**src/rtl/led_driver_receiver_if.sv**
```systemverilog
// Serial link and decoded results of one LED driver receiver.
// The master side drives SCLK/LAT/SIN, and the slave side is the receiver.
// Optional macro LED_RX_SOUT_ECHO_EN adds the SOUT daisy-chain output.
interface led_driver_receiver_if #(
   parameter int SHIFT_WIDTH = 48,
   parameter int NB_GS_WORDS = 16
);
   logic                           SCLK;
   logic                           LAT;
   logic                           SIN;
   logic [SHIFT_WIDTH-1:0]         gs_word;
   logic [$clog2(NB_GS_WORDS)-1:0] gs_index;
   logic                           gs_valid;
   logic                           latgs;
   logic [SHIFT_WIDTH-1:0]         fc_data;
   logic                           fc_valid;
   logic                           cmd_error;
`ifdef LED_RX_SOUT_ECHO_EN
   logic                           SOUT;
`endif

   modport master (
      output SCLK, LAT, SIN,
      input  gs_word, gs_index, gs_valid, latgs, fc_data, fc_valid, cmd_error
`ifdef LED_RX_SOUT_ECHO_EN
      , SOUT
`endif
   );

   modport slave (
      input  SCLK, LAT, SIN,
      output gs_word, gs_index, gs_valid, latgs, fc_data, fc_valid, cmd_error
`ifdef LED_RX_SOUT_ECHO_EN
      , SOUT
`endif
   );
endinterface

```
**src/rtl/led_driver_receiver.sv**
```systemverilog
// Receiving end of the LED band serial link, modelling one LED driver chip.
// It shifts SIN on SCLK rises and counts the SCLK rises seen while LAT is high.
// On the LAT fall, it decodes that count into WRTGS/LATGS/WRTFC/FCWRTEN.
// Optional macro LED_RX_SOUT_ECHO_EN adds the SOUT echo of the shift register MSB.
module led_driver_receiver #(
   parameter int SHIFT_WIDTH   = 48,
   parameter int NB_GS_WORDS   = 16,
   parameter int LAT_CNT_WIDTH = 5
) (
   input logic                  clk,
   input logic                  rst,
   led_driver_receiver_if.slave bus
);
   localparam int IDX_W = $clog2(NB_GS_WORDS);

   localparam logic [LAT_CNT_WIDTH-1:0] CMD_NONE    = LAT_CNT_WIDTH'(0);
   localparam logic [LAT_CNT_WIDTH-1:0] CMD_WRTGS   = LAT_CNT_WIDTH'(1);
   localparam logic [LAT_CNT_WIDTH-1:0] CMD_LATGS   = LAT_CNT_WIDTH'(3);
   localparam logic [LAT_CNT_WIDTH-1:0] CMD_WRTFC   = LAT_CNT_WIDTH'(5);
   localparam logic [LAT_CNT_WIDTH-1:0] CMD_FCWRTEN = LAT_CNT_WIDTH'(15);

   typedef enum logic [1:0] {ST_IDLE, ST_COUNT, ST_DECODE} state_t;

   state_t                   state_reg, state_next;
   logic                     sclk_q_reg, lat_q_reg;
   logic                     lat_idle_reg;
   logic [SHIFT_WIDTH-1:0]   shift_data_reg;
   logic [LAT_CNT_WIDTH-1:0] lat_cnt_reg, lat_cnt_next;
   logic [SHIFT_WIDTH-1:0]   gs_word_reg, gs_word_next;
   logic [IDX_W-1:0]         gs_index_reg, gs_index_next;
   logic                     gs_valid_reg, gs_valid_next;
   logic                     latgs_reg, latgs_next;
   logic [SHIFT_WIDTH-1:0]   fc_data_reg, fc_data_next;
   logic                     fc_valid_reg, fc_valid_next;
   logic                     cmd_error_reg, cmd_error_next;
   logic                     fc_armed_reg, fc_armed_next;

   logic                     sclk_rise, lat_fall, lat_start;
   logic [LAT_CNT_WIDTH-1:0] lat_cnt_sat;

   assign sclk_rise   = bus.SCLK & ~sclk_q_reg;
   assign lat_fall    = ~bus.LAT & lat_q_reg;
   // LAT that is already high when reset releases belongs to an aborted command.
   // Such a LAT pulse is ignored until LAT has been seen low.
   assign lat_start   = bus.LAT & lat_idle_reg;
   assign lat_cnt_sat = (lat_cnt_reg == '1) ? lat_cnt_reg : lat_cnt_reg + 1'b1;

   // FSM state register
   always_ff @(posedge clk) begin
      if (rst) state_reg <= ST_IDLE;
      else     state_reg <= state_next;
   end

   // Next state, command counter, decode and index stepping
   always_comb begin
      state_next     = state_reg;
      lat_cnt_next   = lat_cnt_reg;
      gs_word_next   = gs_word_reg;
      gs_index_next  = gs_index_reg;
      gs_valid_next  = 1'b0;
      latgs_next     = 1'b0;
      fc_data_next   = fc_data_reg;
      fc_valid_next  = fc_valid_reg;
      cmd_error_next = cmd_error_reg;
      fc_armed_next  = fc_armed_reg;

      // The slot stays visible during the pulse and advances one cycle later.
      if (gs_valid_reg)
         gs_index_next = latgs_reg ? '0 : gs_index_reg + 1'b1;

      case (state_reg)
         ST_COUNT: begin
            // An SCLK rise in the LAT-fall cycle still counts toward this command.
            if (sclk_rise) lat_cnt_next = lat_cnt_sat;
            if (lat_fall)  state_next   = ST_DECODE;
         end
         default: begin
            if (lat_start) begin
               state_next   = ST_COUNT;
               lat_cnt_next = sclk_rise ? LAT_CNT_WIDTH'(1) : '0;
            end else begin
               state_next   = ST_IDLE;
            end
         end
      endcase

      if (state_reg == ST_DECODE) begin
         case (lat_cnt_reg)
            CMD_NONE: begin
            end
            CMD_WRTGS: begin
               gs_word_next  = shift_data_reg;
               gs_valid_next = 1'b1;
               fc_armed_next = 1'b0;
            end
            CMD_LATGS: begin
               gs_word_next  = shift_data_reg;
               gs_valid_next = 1'b1;
               latgs_next    = 1'b1;
               fc_armed_next = 1'b0;
            end
            CMD_WRTFC: begin
               if (fc_armed_reg) begin
                  fc_data_next  = shift_data_reg;
                  fc_valid_next = 1'b1;
               end else begin
                  cmd_error_next = 1'b1;
               end
               fc_armed_next = 1'b0;
            end
            CMD_FCWRTEN: begin
               fc_armed_next = 1'b1;
            end
            default: begin
               cmd_error_next = 1'b1;
               fc_armed_next  = 1'b0;
            end
         endcase
      end
   end

   // Edge history, shift register and registered decode results
   always_ff @(posedge clk) begin
      if (rst) begin
         sclk_q_reg     <= 1'b0;
         lat_q_reg      <= 1'b0;
         lat_idle_reg   <= 1'b0;
         shift_data_reg <= '0;
         lat_cnt_reg    <= '0;
         gs_word_reg    <= '0;
         gs_index_reg   <= '0;
         gs_valid_reg   <= 1'b0;
         latgs_reg      <= 1'b0;
         fc_data_reg    <= '0;
         fc_valid_reg   <= 1'b0;
         cmd_error_reg  <= 1'b0;
         fc_armed_reg   <= 1'b0;
      end else begin
         sclk_q_reg     <= bus.SCLK;
         lat_q_reg      <= bus.LAT;
         if (!bus.LAT) lat_idle_reg <= 1'b1;
         if (sclk_rise) shift_data_reg <= {shift_data_reg[SHIFT_WIDTH-2:0], bus.SIN};
         lat_cnt_reg    <= lat_cnt_next;
         gs_word_reg    <= gs_word_next;
         gs_index_reg   <= gs_index_next;
         gs_valid_reg   <= gs_valid_next;
         latgs_reg      <= latgs_next;
         fc_data_reg    <= fc_data_next;
         fc_valid_reg   <= fc_valid_next;
         cmd_error_reg  <= cmd_error_next;
         fc_armed_reg   <= fc_armed_next;
      end
   end

`ifdef LED_RX_SOUT_ECHO_EN
   logic sout_reg;

   // SOUT copies the MSB that the current SCLK rise produces.
   // A downstream chip therefore sees the same bit the MSB now holds.
   always_ff @(posedge clk) begin
      if (rst)            sout_reg <= 1'b0;
      else if (sclk_rise) sout_reg <= shift_data_reg[SHIFT_WIDTH-2];
   end

   assign bus.SOUT = sout_reg;
`endif

   assign bus.gs_word   = gs_word_reg;
   assign bus.gs_index  = gs_index_reg;
   assign bus.gs_valid  = gs_valid_reg;
   assign bus.latgs     = latgs_reg;
   assign bus.fc_data   = fc_data_reg;
   assign bus.fc_valid  = fc_valid_reg;
   assign bus.cmd_error = cmd_error_reg;
endmodule
```
**src/flat_wrapper.sv**
```systemverilog
// flat-port wrapper written by rule: the top's interface ports become plain ports
module led_driver_receiver_flat 
#(
   parameter int SHIFT_WIDTH   = 48,
   parameter int NB_GS_WORDS   = 16,
   parameter int LAT_CNT_WIDTH = 5
)
  (clk, rst, bus_SCLK, bus_LAT, bus_SIN, bus_gs_word, bus_gs_index, bus_gs_valid, bus_latgs, bus_fc_data, bus_fc_valid, bus_cmd_error);
  led_driver_receiver_if #(.SHIFT_WIDTH(SHIFT_WIDTH), .NB_GS_WORDS(NB_GS_WORDS)) bus_i ();
  input logic clk;
  input logic rst;
  input wire logic [$bits(bus_i.SCLK)-1:0] bus_SCLK;
  input wire logic [$bits(bus_i.LAT)-1:0] bus_LAT;
  input wire logic [$bits(bus_i.SIN)-1:0] bus_SIN;
  output wire logic [$bits(bus_i.gs_word)-1:0] bus_gs_word;
  output wire logic [$bits(bus_i.gs_index)-1:0] bus_gs_index;
  output wire logic [$bits(bus_i.gs_valid)-1:0] bus_gs_valid;
  output wire logic [$bits(bus_i.latgs)-1:0] bus_latgs;
  output wire logic [$bits(bus_i.fc_data)-1:0] bus_fc_data;
  output wire logic [$bits(bus_i.fc_valid)-1:0] bus_fc_valid;
  output wire logic [$bits(bus_i.cmd_error)-1:0] bus_cmd_error;
  assign bus_i.SCLK = bus_SCLK;
  assign bus_i.LAT = bus_LAT;
  assign bus_i.SIN = bus_SIN;
  assign bus_gs_word = bus_i.gs_word;
  assign bus_gs_index = bus_i.gs_index;
  assign bus_gs_valid = bus_i.gs_valid;
  assign bus_latgs = bus_i.latgs;
  assign bus_fc_data = bus_i.fc_data;
  assign bus_fc_valid = bus_i.fc_valid;
  assign bus_cmd_error = bus_i.cmd_error;
  led_driver_receiver #(.SHIFT_WIDTH(SHIFT_WIDTH), .NB_GS_WORDS(NB_GS_WORDS), .LAT_CNT_WIDTH(LAT_CNT_WIDTH)) u_core (.clk(clk), .rst(rst), .bus(bus_i));
endmodule
```
**config.mk**
```make
export PLATFORM = ihp-sg13g2
export DESIGN_NAME = led_driver_receiver_flat
export DESIGN_NICKNAME = d
export VERILOG_FILES = /design/src/rtl/led_driver_receiver_if.sv /design/src/rtl/led_driver_receiver.sv /design/src/flat_wrapper.sv
export SDC_FILE = /design/constraint.sdc
export NUM_CORES = 1
export LEC_CHECK = 0
export BUFFER_PORTS_ARGS = -buffer_cell sg13g2_buf_2
export CAP_MARGIN = 20
export CORE_UTILIZATION = 55
export CTS_BUF_LIST = sg13g2_buf_16
export CTS_CLUSTER_SIZE = 4
export DETAILED_ROUTE_END_ITERATION = 8
export HOLD_SLACK_MARGIN = 0.1
export PLACE_DENSITY_LB_ADDON = 0.05
export SYNTH_ARGS = -nofsm -noshare
export SYNTH_HDL_FRONTEND = slang
export SYNTH_SLANG_ARGS = --single-unit
```
**constraint.sdc**
```tcl
create_clock -name clk -period 2.55 [get_ports clk]
set_clock_uncertainty 0.2 [all_clocks]
set_input_delay 0.51 -clock clk [delete_from_list [all_inputs] [get_ports clk]]
set_output_delay 0.51 -clock clk [all_outputs]
set_load 0.005 [all_outputs]
```
Word level (Yosys, flattened, before mapping)
Cells that the tools add are included.
- register bits after elaboration: 163
- bits of input ports: 5
- output and inout bits: 104
- logic and storage cells: 59
- $add $sub $neg: 2
- equal/unequal tests: 11
- muxes and demuxes: 14
- bitwise gates (word level): 8
- reduce and logical (&&, ||, !) cells: 10
- operators by type and width (cell ; number):
    $mux W5 ; 4
    $reduce_and A3 Y1 ; 3
    $add A5 B1 Y5 const B ; 1
    $eq A5 B1 Y1 const B ; 1
    $eq A5 B2 Y1 const B ; 1
    $eq A5 B3 Y1 const B ; 1
    $eq A5 B4 Y1 const B ; 1
    $eq A5 B5 Y1 const B ; 1
    $logic_not A5 Y1 ; 1
    $mux W1 ; 5
    $not A1 Y1 ; 5
    $add A4 B1 Y4 const B ; 1
    $mux W2 ; 2
    $mux W4 ; 1
    $ne A2 B1 Y1 const B ; 2
    $ne A2 B2 Y1 const B ; 2
    $pmux W1 S2 ; 2
    $reduce_and A2 Y1 ; 2
    $reduce_or A2 Y1 ; 2
    $reduce_or A4 Y1 ; 1
    $and A1 B1 Y1 ; 3
    $eq A2 B1 Y1 const B ; 1
    $eq A2 B2 Y1 const B ; 1
    $reduce_bool A2 Y1 ; 1

Logic depth before layout (Yosys ltp)
Gate-level depths: netlist (run 1).
- depth after elaboration: 5
- depth in mapped cells: 9
- gate-level depth less buffers: 4

Worst setup path before layout (run 1)
No wires, ideal clock.
- path kind: input to register
- start point: input bus_SCLK
- end point: register u_core.shift_data_reg[28]
- library setup time: 0.126 ns
- arrival: 1.090 ns
- data required time: 2.224 ns
- path slack: 1.133 ns
- cell stages on the path: 6
- path through: nor2b_1 > buf_1 > buf_2 > buf_1 > nand2_1 > a21oi_1
- word-level cells in the longest chain between the ends: 1
- RTL lines (element ; line ; source):
    start: declaration ; flat_wrapper.sv:12 ; input wire logic [$bits(bus_i.SCLK)-1:0] bus_SCLK;
    $and A1 B1 Y1 ; led_driver_receiver.sv:41 ; assign sclk_rise = bus.SCLK & ~sclk_q_reg;
    end signal: assignment ; led_driver_receiver.sv:142 ; if (sclk_rise) shift_data_reg <= {shift_data_reg[SHIFT_WIDTH-2:0], bus.SIN};
    end: declaration ; led_driver_receiver.sv:27 ; logic [SHIFT_WIDTH-1:0] shift_data_reg;
No other way between the ends.
A chain may end at the register's enable or synchronous reset.

Worst setup path after layout (run 1)
- start point: register u_core.lat_cnt_reg[0]
- end point: register u_core.fc_data_reg[33] (netlist: u_core.bus.fc_data[33])
- word-level cells in the longest chain between the ends: 2
- RTL lines (element ; line ; source):
    start: declaration ; led_driver_receiver.sv:28 ; logic [LAT_CNT_WIDTH-1:0] lat_cnt_reg, lat_cnt_next;
    start signal: assignment ; led_driver_receiver.sv:143 ; lat_cnt_reg <= lat_cnt_next;
    $eq A5 B3 Y1 ; led_driver_receiver.sv:88 ; case (lat_cnt_reg)
    $reduce_and A3 Y1 (no line) ; - ;
    end signal: assignment ; led_driver_receiver.sv:148 ; fc_data_reg <= fc_data_next;
    end: declaration ; led_driver_receiver.sv:33 ; logic [SHIFT_WIDTH-1:0] fc_data_reg, fc_data_next;
No other way between the ends.

==> results.toml, run 1 <==
[status]
status = "complete, but fails checks"
failed_checks = "fanout limit"

[global_routing]
overflow = 0
grt_usage_pct = 9.28
grt_pass1_wl_um = 38800
grt_max_degree = 17
antenna_found_initial = 0
grt_pass1_vias = 5957

[floorplanning]
fp.dieW_um = 188
start_util_pct = 55.8
io-pin-count = 109
nWellTaps = 0
die_height_um = 188
design.core.area_um2 = 23000
num_rows = 40
dieArea_um2 = 35200

[worst_setup_path]
crit_top_cell = "buf_2"
slowest_stage = "nor4_2"
path_depth = 6
rr_worst_depth = 6
crit_end = "u_core.bus.fc_data[33]"
crit_arrival_ns = 1.79
r2r_start = "u_core.lat_cnt_reg[0]"
crit_fanout = 8
startpoint = "u_core.lat_cnt_reg[0]"
slowest_delay_ns = 0.46
cp.required_ns = 2.50
start_kind = "register"
crit_family = "simple AND/OR/NAND/NOR gates"
cp.buffers_inverters = 2
r2r_setup_slack_ns = 0.71
crit_type = "register to register"
timing.rr.end = "u_core.bus.fc_data[33]"
worstSetupEndpointType = "register"
worstPathCellList = "nand2b_1 -> nor4_2 -> buf_2 -> buf_2 -> nand2_1 -> a21oi_1"

[detailed_routing]
detail-route-antenna-nets = 0
vias_per_cell = 5.29
num_vias = 5745
routed_wl_um = 24000
firstDrtPassIters = 4
wl_per_cell_um = 22.1
drc = 0
drt_iter0_drc = 284

[job]
cap_violations = 0

[yosys]
syn_area_per_cell_um2 = 17.4
syn-instance-count = 738
yosysWarnings = 1
synth_area_um2 = 12800
yosysSeqAreaShare_pct = 62.2
synth-seq-cells = 163
synth.distinct_cells = 29

[timing]
tightest_slew_ns = 0.471
final.setup.tns_ns = 0
drv_fanout = 1
setup_viol = 0
holdWs_ns = 0.0982
maxSlewViolCount = 0
min_period_ns = 1.84
hold_viol = 0
period_share_pct = 72.1
slew_headroom_pct = 81.2
fmax_mhz = 544
rsz0062_at_grt = "no"

[clock_tree]
cts_sinks = 163
clk_latency_ns = 0.28
root_buffer = "buf_16"
clockBufferDepth = 3
numCtsBuffers = 49
clk_pin_slew_ns = 0.02
cts_max_level = 5
cts_tree = "built"

[placed_design]
io_buffers = 108
place_area_um2 = 15000
dp_hpwl_um = 17900
place_congestion = 0.512

[power]
p_per_area_nw_per_um2 = 425
peakVddDrop_mv = 11.3
p_leak_nw = 473
power_mw = 7.36

[final_layout]
mostFrequentLayoutCell = "nand2_1"
fillers = 1012
final_util_pct = 75.2
layout-drive-gt1-share_pct = 15.1
layout_common_cells = "nand2_1 (293), dfrbpq_1 (163), tiehi (163)"
diodes = 0
regArea_um2 = 7990
nets = 1091
multi_input_area_um2 = 4190
syn_to_final_growth_pct = 34.9
fin_area_um2 = 17300

[min_path]
hold_path_class = "register to register"
## area by class of cell
cell class	count	share of cell area, %
repair buffers	193	9.65
tie cells	163	6.84
inverters	7	0.220
clock inverters	3	0.0944
multi-input cells	509	24.2
clock buffers	49	12.8
flip-flops and latches	163	46.1
## per-layer routing
layer | GRT usage, % | up-vias | routed length [µm]
Metal1 | - | 3095 | -
Metal2 | 25.7 | 2575 | 14100
Metal3 | 12.9 | 73 | 9540
Metal4 | 0 | 2 | 429
Metal5 | 0 | - | 8
## worst register-to-register path, stage by stage (launching register included)
cell and delay (ns):
dfrbpq_1 0.23, nand2b_1 0.20, nor4_2 0.46, buf_2 0.26, buf_2 0.17, nand2_1 0.10
a21oi_1 0.09
## power breakdown
part | switching, mW | internal, mW | total (mW)
combinational | 0.0847 | 0.0221 | 0.107
sequential | 0.00427 | 3.48 | 3.48
clock | 0.989 | 2.78 | 3.77
total | 1.08 | 6.28 | 7.36
## synthesized netlist by cell type
master | instances | area, µm²
buf_2 | 16 | 145
a21o_1 | 1 | 12.7
nor4_1 | 2 | 21.8
o21ai_1 | 6 | 54.4
nand4_1 | 1 | 10.9
nor2b_1 | 7 | 63.5
and2_1 | 2 | 18.1
and4_1 | 1 | 14.5
nand3b_1 | 2 | 25.4
nand2b_1 | 5 | 45.4
a221oi_1 | 4 | 58.1
buf_1 | 29 | 210
or4_1 | 2 | 29.0
dfrbpq_1 | 163 | 7990
buf_4 | 6 | 87.1
mux2_1 | 3 | 54.4
buf_8 | 7 | 165
or3_1 | 1 | 12.7
nor4_2 | 2 | 43.5
nand3_1 | 3 | 27.2
inv_1 | 7 | 38.1
a21oi_1 | 155 | 1410
a22oi_1 | 2 | 21.7
nand2_1 | 293 | 2130
tiehi | 1 | 7.26
and3_1 | 2 | 25.4
or2_1 | 1 | 9.07
nor2_1 | 9 | 65.3
nor3_1 | 5 | 45.4
## worst min-delay path by stage
stage / startpoint / to / slack (ns) / cells past startpoint
6_report: u_core.bus.gs_word[9] / u_core.bus.gs_word[9] / 0.1 / 2
5_1_grt: u_core.bus.gs_word[7] / u_core.bus.gs_word[7] / 0.11 / 2
3_5_place_dp: u_core.lat_q_reg / u_core.state_reg[1] / 0.07 / 2
4_1_cts: u_core.bus.fc_data[8] / u_core.bus.fc_data[8] / 0.10 / 2
3_3_place_gp: u_core.lat_q_reg / u_core.state_reg[1] / 0.07 / 2
2_1_floorplan: u_core.lat_q_reg / u_core.state_reg[1] / 0.06 / 2
## stage by stage
| stage | setup WS, ns | std cells |
|---|---|---|
| finish | 0.711 | 1087 |
| global route | 0.584 | 1087 |
| CTS | 0.728 | 1087 |
| detailed placement | 0.747 | 1028 |
| global placement | 0.817 | 1028 |
| floorplan | 1.13 | 900 |
## what timing repair did
item | CTS | global route
setup buffers | 0 | 0
hold buffers | 7 | 0
resized for setup | 0 | 0
hold endpoints to repair | 7 | 0
## cell families after synthesis
family | count (synthesis) | share of synthesized area [%]
simple gates | 338 | 20.1
other cells | 1 | 0.0566
mux | 3 | 0.424
flops | 163 | 62.2
compound gates | 168 | 12.1
buf+inv | 65 | 5.03
No activity file was read; power rests on OpenSTA's default activity.
==> run 2: changes to the inputs <==
--- a/config.mk
+++ b/config.mk
@@ -7,7 +7,7 @@
 export LEC_CHECK = 0
 export BUFFER_PORTS_ARGS = -buffer_cell sg13g2_buf_2
 export CAP_MARGIN = 20
-export CORE_UTILIZATION = 55
+export CORE_UTILIZATION = 51
 export CTS_BUF_LIST = sg13g2_buf_16
 export CTS_CLUSTER_SIZE = 4
 export DETAILED_ROUTE_END_ITERATION = 8
==> constraint.sdc (replaced) <==
create_clock -name clk -period 1.65 [get_ports clk]
set_clock_uncertainty 0.2 [all_clocks]
set_input_delay 0.33 -clock clk [delete_from_list [all_inputs] [get_ports clk]]
set_output_delay 0.33 -clock clk [all_outputs]
set_load 0.005 [all_outputs]
==> results.toml, run 2 (synthesis gave the netlist of run 1 again) <==
[timing]
tightest_slew_ns = 0.207
period_share_pct = 91.6
min_period_ns = 1.51
drv_fanout = 1
setup_viol = 0
hold_viol = 0
maxSlewViolCount = 0
fmax_mhz = 661
rsz0062_at_grt = "no"
slew_headroom_pct = 91.7
final.setup.tns_ns = 0

[detailed_routing]
routed_wl_um = 24300
metal3RoutedLength_um = 9820
drt_iter0_drc = 294
vias_per_cell = 5.23
top_layer_used = "Metal4"
firstDrtPassIters = 4
drc = 0
num_vias = 5780
route.metal4.wl_um = 595
wl_per_cell_um = 22.0
detail-route-antenna-nets = 0
wl_metal2_um = 13900

[floorplanning]
start_util_pct = 52.4
fp.dieW_um = 194
dieArea_um2 = 37500
io-pin-count = 109
num_rows = 41
design.core.area_um2 = 24500
die_height_um = 194
nWellTaps = 0

[power]
peakVddDrop_mv = 15.0
sw_frac_of_total_pct = 14.7
p_leak_nw = 553
p_clk_share_pct = 51.2
p_per_area_nw_per_um2 = 649
combPwrFrac_pct = 1.6
p_int_mw = 9.72
p_seq_share_pct = 47.2
switching_power_mw = 1.68

[global_routing]
grt_max_degree = 17
overflow = 0
grt_pass1_wl_um = 38900
grt_usage_pct = 8.89
antenna_found_initial = 0
grt_pass1_vias = 6065

[worst_setup_path]
crit_arrival_ns = 1.46
worstSetupEndpointType = "register"
r2r_setup_slack_ns = 0.15
crit_type = "input port to register"
crit_fanout = 8
cp.required_ns = 1.60
start_kind = "input port"

[final_layout]
final_util_pct = 71.8
regArea_um2 = 7990
layout-drive-gt1-share_pct = 16.1
layout_common_cells = "nand2_1 (293), dfrbpq_1 (163), tiehi (163)"
instances_no_fill = 1106
fillers = 1120
multi_input_area_um2 = 4190
syn_to_final_growth_pct = 36.9
diodes = 0
mostFrequentLayoutCell = "nand2_1"
nets = 1110

[clock_tree]
cts_sinks = 163
clk_pin_slew_ns = 0.02
numCtsBuffers = 49
cts_max_level = 5
clockBufferDepth = 3
clk_latency_ns = 0.29
cts_setup_buffers = 0
cts_tree = "built"
root_buffer = "buf_16"
cts_resized = 0

[placed_design]
dp_hpwl_um = 18000
place_congestion = 0.498
io_buffers = 108
placed_cells = 1039

[job]
cap_violations = 0

[status]
status = "complete, but fails checks"
failed_checks = "fanout limit"

[min_path]
hold_path_class = "register to register"
## run 2: final timing paths
| path | from | to | cells past startpoint |
|---|---|---|---|
| hold / removal | u_core.bus.gs_word[41] | u_core.bus.gs_word[41] | 2 |
| hold reg to reg | u_core.bus.gs_word[41] | u_core.bus.gs_word[41] | 2 |
| setup reg to reg | u_core.lat_cnt_reg[0] | u_core.bus.fc_data[24] | 6 |
| setup / recovery | bus_SCLK | u_core.shift_data_reg[35] | 7 |
## run 2: what timing repair did
item,4_1_cts,5_1_grt
hold buffers,15,0
endpoints found under the setup margin,0,0
hold endpoints to repair,17,0
## run 2: final cells by class
| type | instances | share of cell area, % |
|---|---|---|
| flip-flops and latches | 163 | 45.5 |
| multi-input cells | 509 | 23.9 |
| clock buffers | 49 | 12.7 |
| repair buffers | 212 | 11.0 |
| tie cells | 163 | 6.73 |
| inverters | 7 | 0.217 |
| clock inverters | 3 | 0.0930 |
## run 2: metal layers
| metal | vias up | global-route usage (%) |
|---|---|---|
| Metal2 | 2560 | 23.3 |
| Metal1 | 3126 | - |
| Metal5 | - | 0 |
| Metal4 | 0 | 0.285 |
| Metal3 | 94 | 13.1 |
## run 2: power groups by stage
stage               clock (mW)  combinational [mW]  sequential (mW)
global placement             0               0.163             5.42
detailed placement           0               0.165             5.42
floorplan                    0               0.121             5.42
global route              6.05               0.205             5.38
finish                    5.84               0.180             5.38
CTS                       5.88               0.173             5.38
## run 2: metrics by stage
| step | hold slack [ns] | power [mW] | worst slack (ns) | area, µm² |
|---|---|---|---|---|
| 2_1_floorplan | 0.0603 | 5.54 | 0.396 | 14000 |
| 3_3_place_gp | 0.0711 | 5.58 | 0.202 | 15100 |
| 3_5_place_dp | 0.0843 | 5.58 | 0.158 | 15100 |
| 4_1_cts | 0.100 | 11.4 | 0.145 | 17600 |
| 5_1_grt | 0.113 | 11.6 | 0.0411 | 17600 |
| 6_report | 0.0949 | 11.4 | 0.138 | 17600 |
## run 2: worst max-delay path, cell delays in order
cell and delay (ns):
dlygate4sd3_1 0.35, buf_2 0.09, nor2b_1 0.17, buf_1 0.16
buf_1 0.18, nand2_1 0.08, a21oi_1 0.09
==> run 3: changes to the inputs <==
--- a/config.mk
+++ b/config.mk
@@ -11,7 +11,7 @@
 export CTS_BUF_LIST = sg13g2_buf_16
 export CTS_CLUSTER_SIZE = 4
 export DETAILED_ROUTE_END_ITERATION = 8
-export HOLD_SLACK_MARGIN = 0.1
+export HOLD_SLACK_MARGIN = 0.15
 export PLACE_DENSITY_LB_ADDON = 0.05
 export SYNTH_ARGS = -nofsm -noshare
 export SYNTH_HDL_FRONTEND = slang
==> results.toml, run 3 (synthesis gave the netlist of run 1 again) <==
[worst_setup_path]
crit_type = "input port to register"
crit_fanout = 7
crit_end = "u_core.shift_data_reg[20]"
startpoint = "bus_SCLK"
r2r_setup_slack_ns = 0.13
start_kind = "input port"
cp.required_ns = 1.61
worstSetupEndpointType = "register"
timing.rr.end = "u_core.bus.fc_data[24]"
r2r_start = "u_core.lat_cnt_reg[0]"
crit_arrival_ns = 1.52
rr_worst_depth = 6

[power]
p_per_area_nw_per_um2 = 569
p_leak_nw = 462
peakVddDrop_mv = 6.64

[timing]
tightest_slew_ns = 0.207
hold_viol = 0
maxSlewViolCount = 0
period_share_pct = 94.7
fin_ws_ns = 0.0874
slew_headroom_pct = 91.7
drv_fanout = 1
final.setup.tns_ns = 0
rsz0062_at_grt = "no"
fmax_mhz = 640
min_period_ns = 1.56
setup_viol = 0

[global_routing]
overflow = 0
grt_usage_pct = 10.3
grt_pass1_wl_um = 45300
grt_max_degree = 17
antenna_found_initial = 0
grt_pass1_vias = 6966

[status]
failed_checks = "fanout limit"
status = "complete, but fails checks"

[clock_tree]
clk_latency_ns = 0.29
cts_tree = "built"
cts_sinks = 163
root_buffer = "buf_16"
cts_setup_buffers = 0
clk_pin_slew_ns = 0.02
clockBufferDepth = 3
numCtsBuffers = 49
cts_max_level = 5

[floorplanning]
die_height_um = 194
fp.dieW_um = 194
io-pin-count = 109
design.core.area_um2 = 24500
nWellTaps = 0
dieArea_um2 = 37500
num_rows = 41
start_util_pct = 52.4

[placed_design]
io_buffers = 108
dp_hpwl_um = 18000
dp_slack_ns = 0.158
place_congestion = 0.498

[detailed_routing]
wl_per_cell_um = 22.4
vias_per_cell = 5.24
routed_wl_um = 28200
drt_iter0_drc = 360
detail-route-antenna-nets = 0
firstDrtPassIters = 5
num_vias = 6610
drc = 0

[final_layout]
mostFrequentLayoutCell = "nand2_1"
layout_common_cells = "nand2_1 (293), dlygate4sd3_1 (170), dfrbpq_1 (163), tiehi (163), a21oi_1 (155)"
nets = 1265
layout-drive-gt1-share_pct = 14.3
diodes = 0
syn_to_final_growth_pct = 56.8

[min_path]
hold_path_class = "register to register"

[job]
cap_violations = 0
==> run 3: changes by cell type in the layout (fill, tap and decap cells not counted) <==
cell           delta
nand2b_1          -1
buf_4             +1
nand2b_2          +1
buf_1             -1
dlygate4sd3_1   +155
==> run 3: through the flow <==
step           instance area, µm²  util, %  total power [mW]  hold slack, ns  cells
2_1_floorplan               14000        -              5.54          0.0603    900
3_3_place_gp                15100     61.6              5.58          0.0711   1039
3_5_place_dp                15100     61.6              5.58          0.0843   1039
4_1_cts                     20100     82.1              11.4           0.151   1261
5_1_grt                     20100     82.2              11.7           0.170   1261
6_report                    20100     82.2              11.4           0.150   1261
==> run 3: metal layers <==
| layer | routed length, µm | track usage (%) | share of wire [%] |
|---|---|---|---|
| Metal2 | 16300 | 27.5 | 58 |
| Metal3 | 11100 | 14.7 | 39 |
| Metal4 | 799 | 0.285 | 2.8 |
| Metal5 | 0 | 0 | 0 |
==> run 3: worst min-delay path by stage <==
stage                                 to  slack, ns                 startpoint  cells after the start
5_1_grt        u_core.shift_data_reg[18]       0.17  u_core.shift_data_reg[17]                      2
2_1_floorplan        u_core.state_reg[1]       0.06           u_core.lat_q_reg                      2
3_3_place_gp         u_core.state_reg[1]       0.07           u_core.lat_q_reg                      2
6_report          u_core.bus.fc_data[17]       0.15  u_core.shift_data_reg[17]                      2
3_5_place_dp         u_core.state_reg[1]       0.08           u_core.lat_q_reg                      2
4_1_cts           u_core.bus.gs_word[39]       0.15  u_core.shift_data_reg[39]                      2
==> run 3: report_power, final <==
group	switching, mW	internal [mW]
Clock	1.57	4.30
Sequential	0.00620	5.37
Combinational	0.141	0.0530
==> run 3: critical path, stage by stage <==
cell	delay, ns
dlygate4sd3_1	0.37
buf_2	0.10
nand2b_2	0.07
buf_4	0.14
nand2_1	0.06
dlygate4sd3_1	0.39
a21oi_1	0.08
==> run 3: what timing repair did <==
item | 4_1_cts | 5_1_grt
hold buffers | 170 | 0
gates resized for setup | 0 | 3
hold endpoints to repair | 148 | 0
endpoints found under the setup margin | 0 | 1
==> run 3: area by class of cell <==
cell class,instances,area [µm²]
inverters,7,38.1
tie cells,163,1180
repair buffers,367,4470
multi-input cells,509,4200
clock inverters,3,16.3
fillers,902,4360
clock buffers,49,2220
flip-flops and latches,163,7990
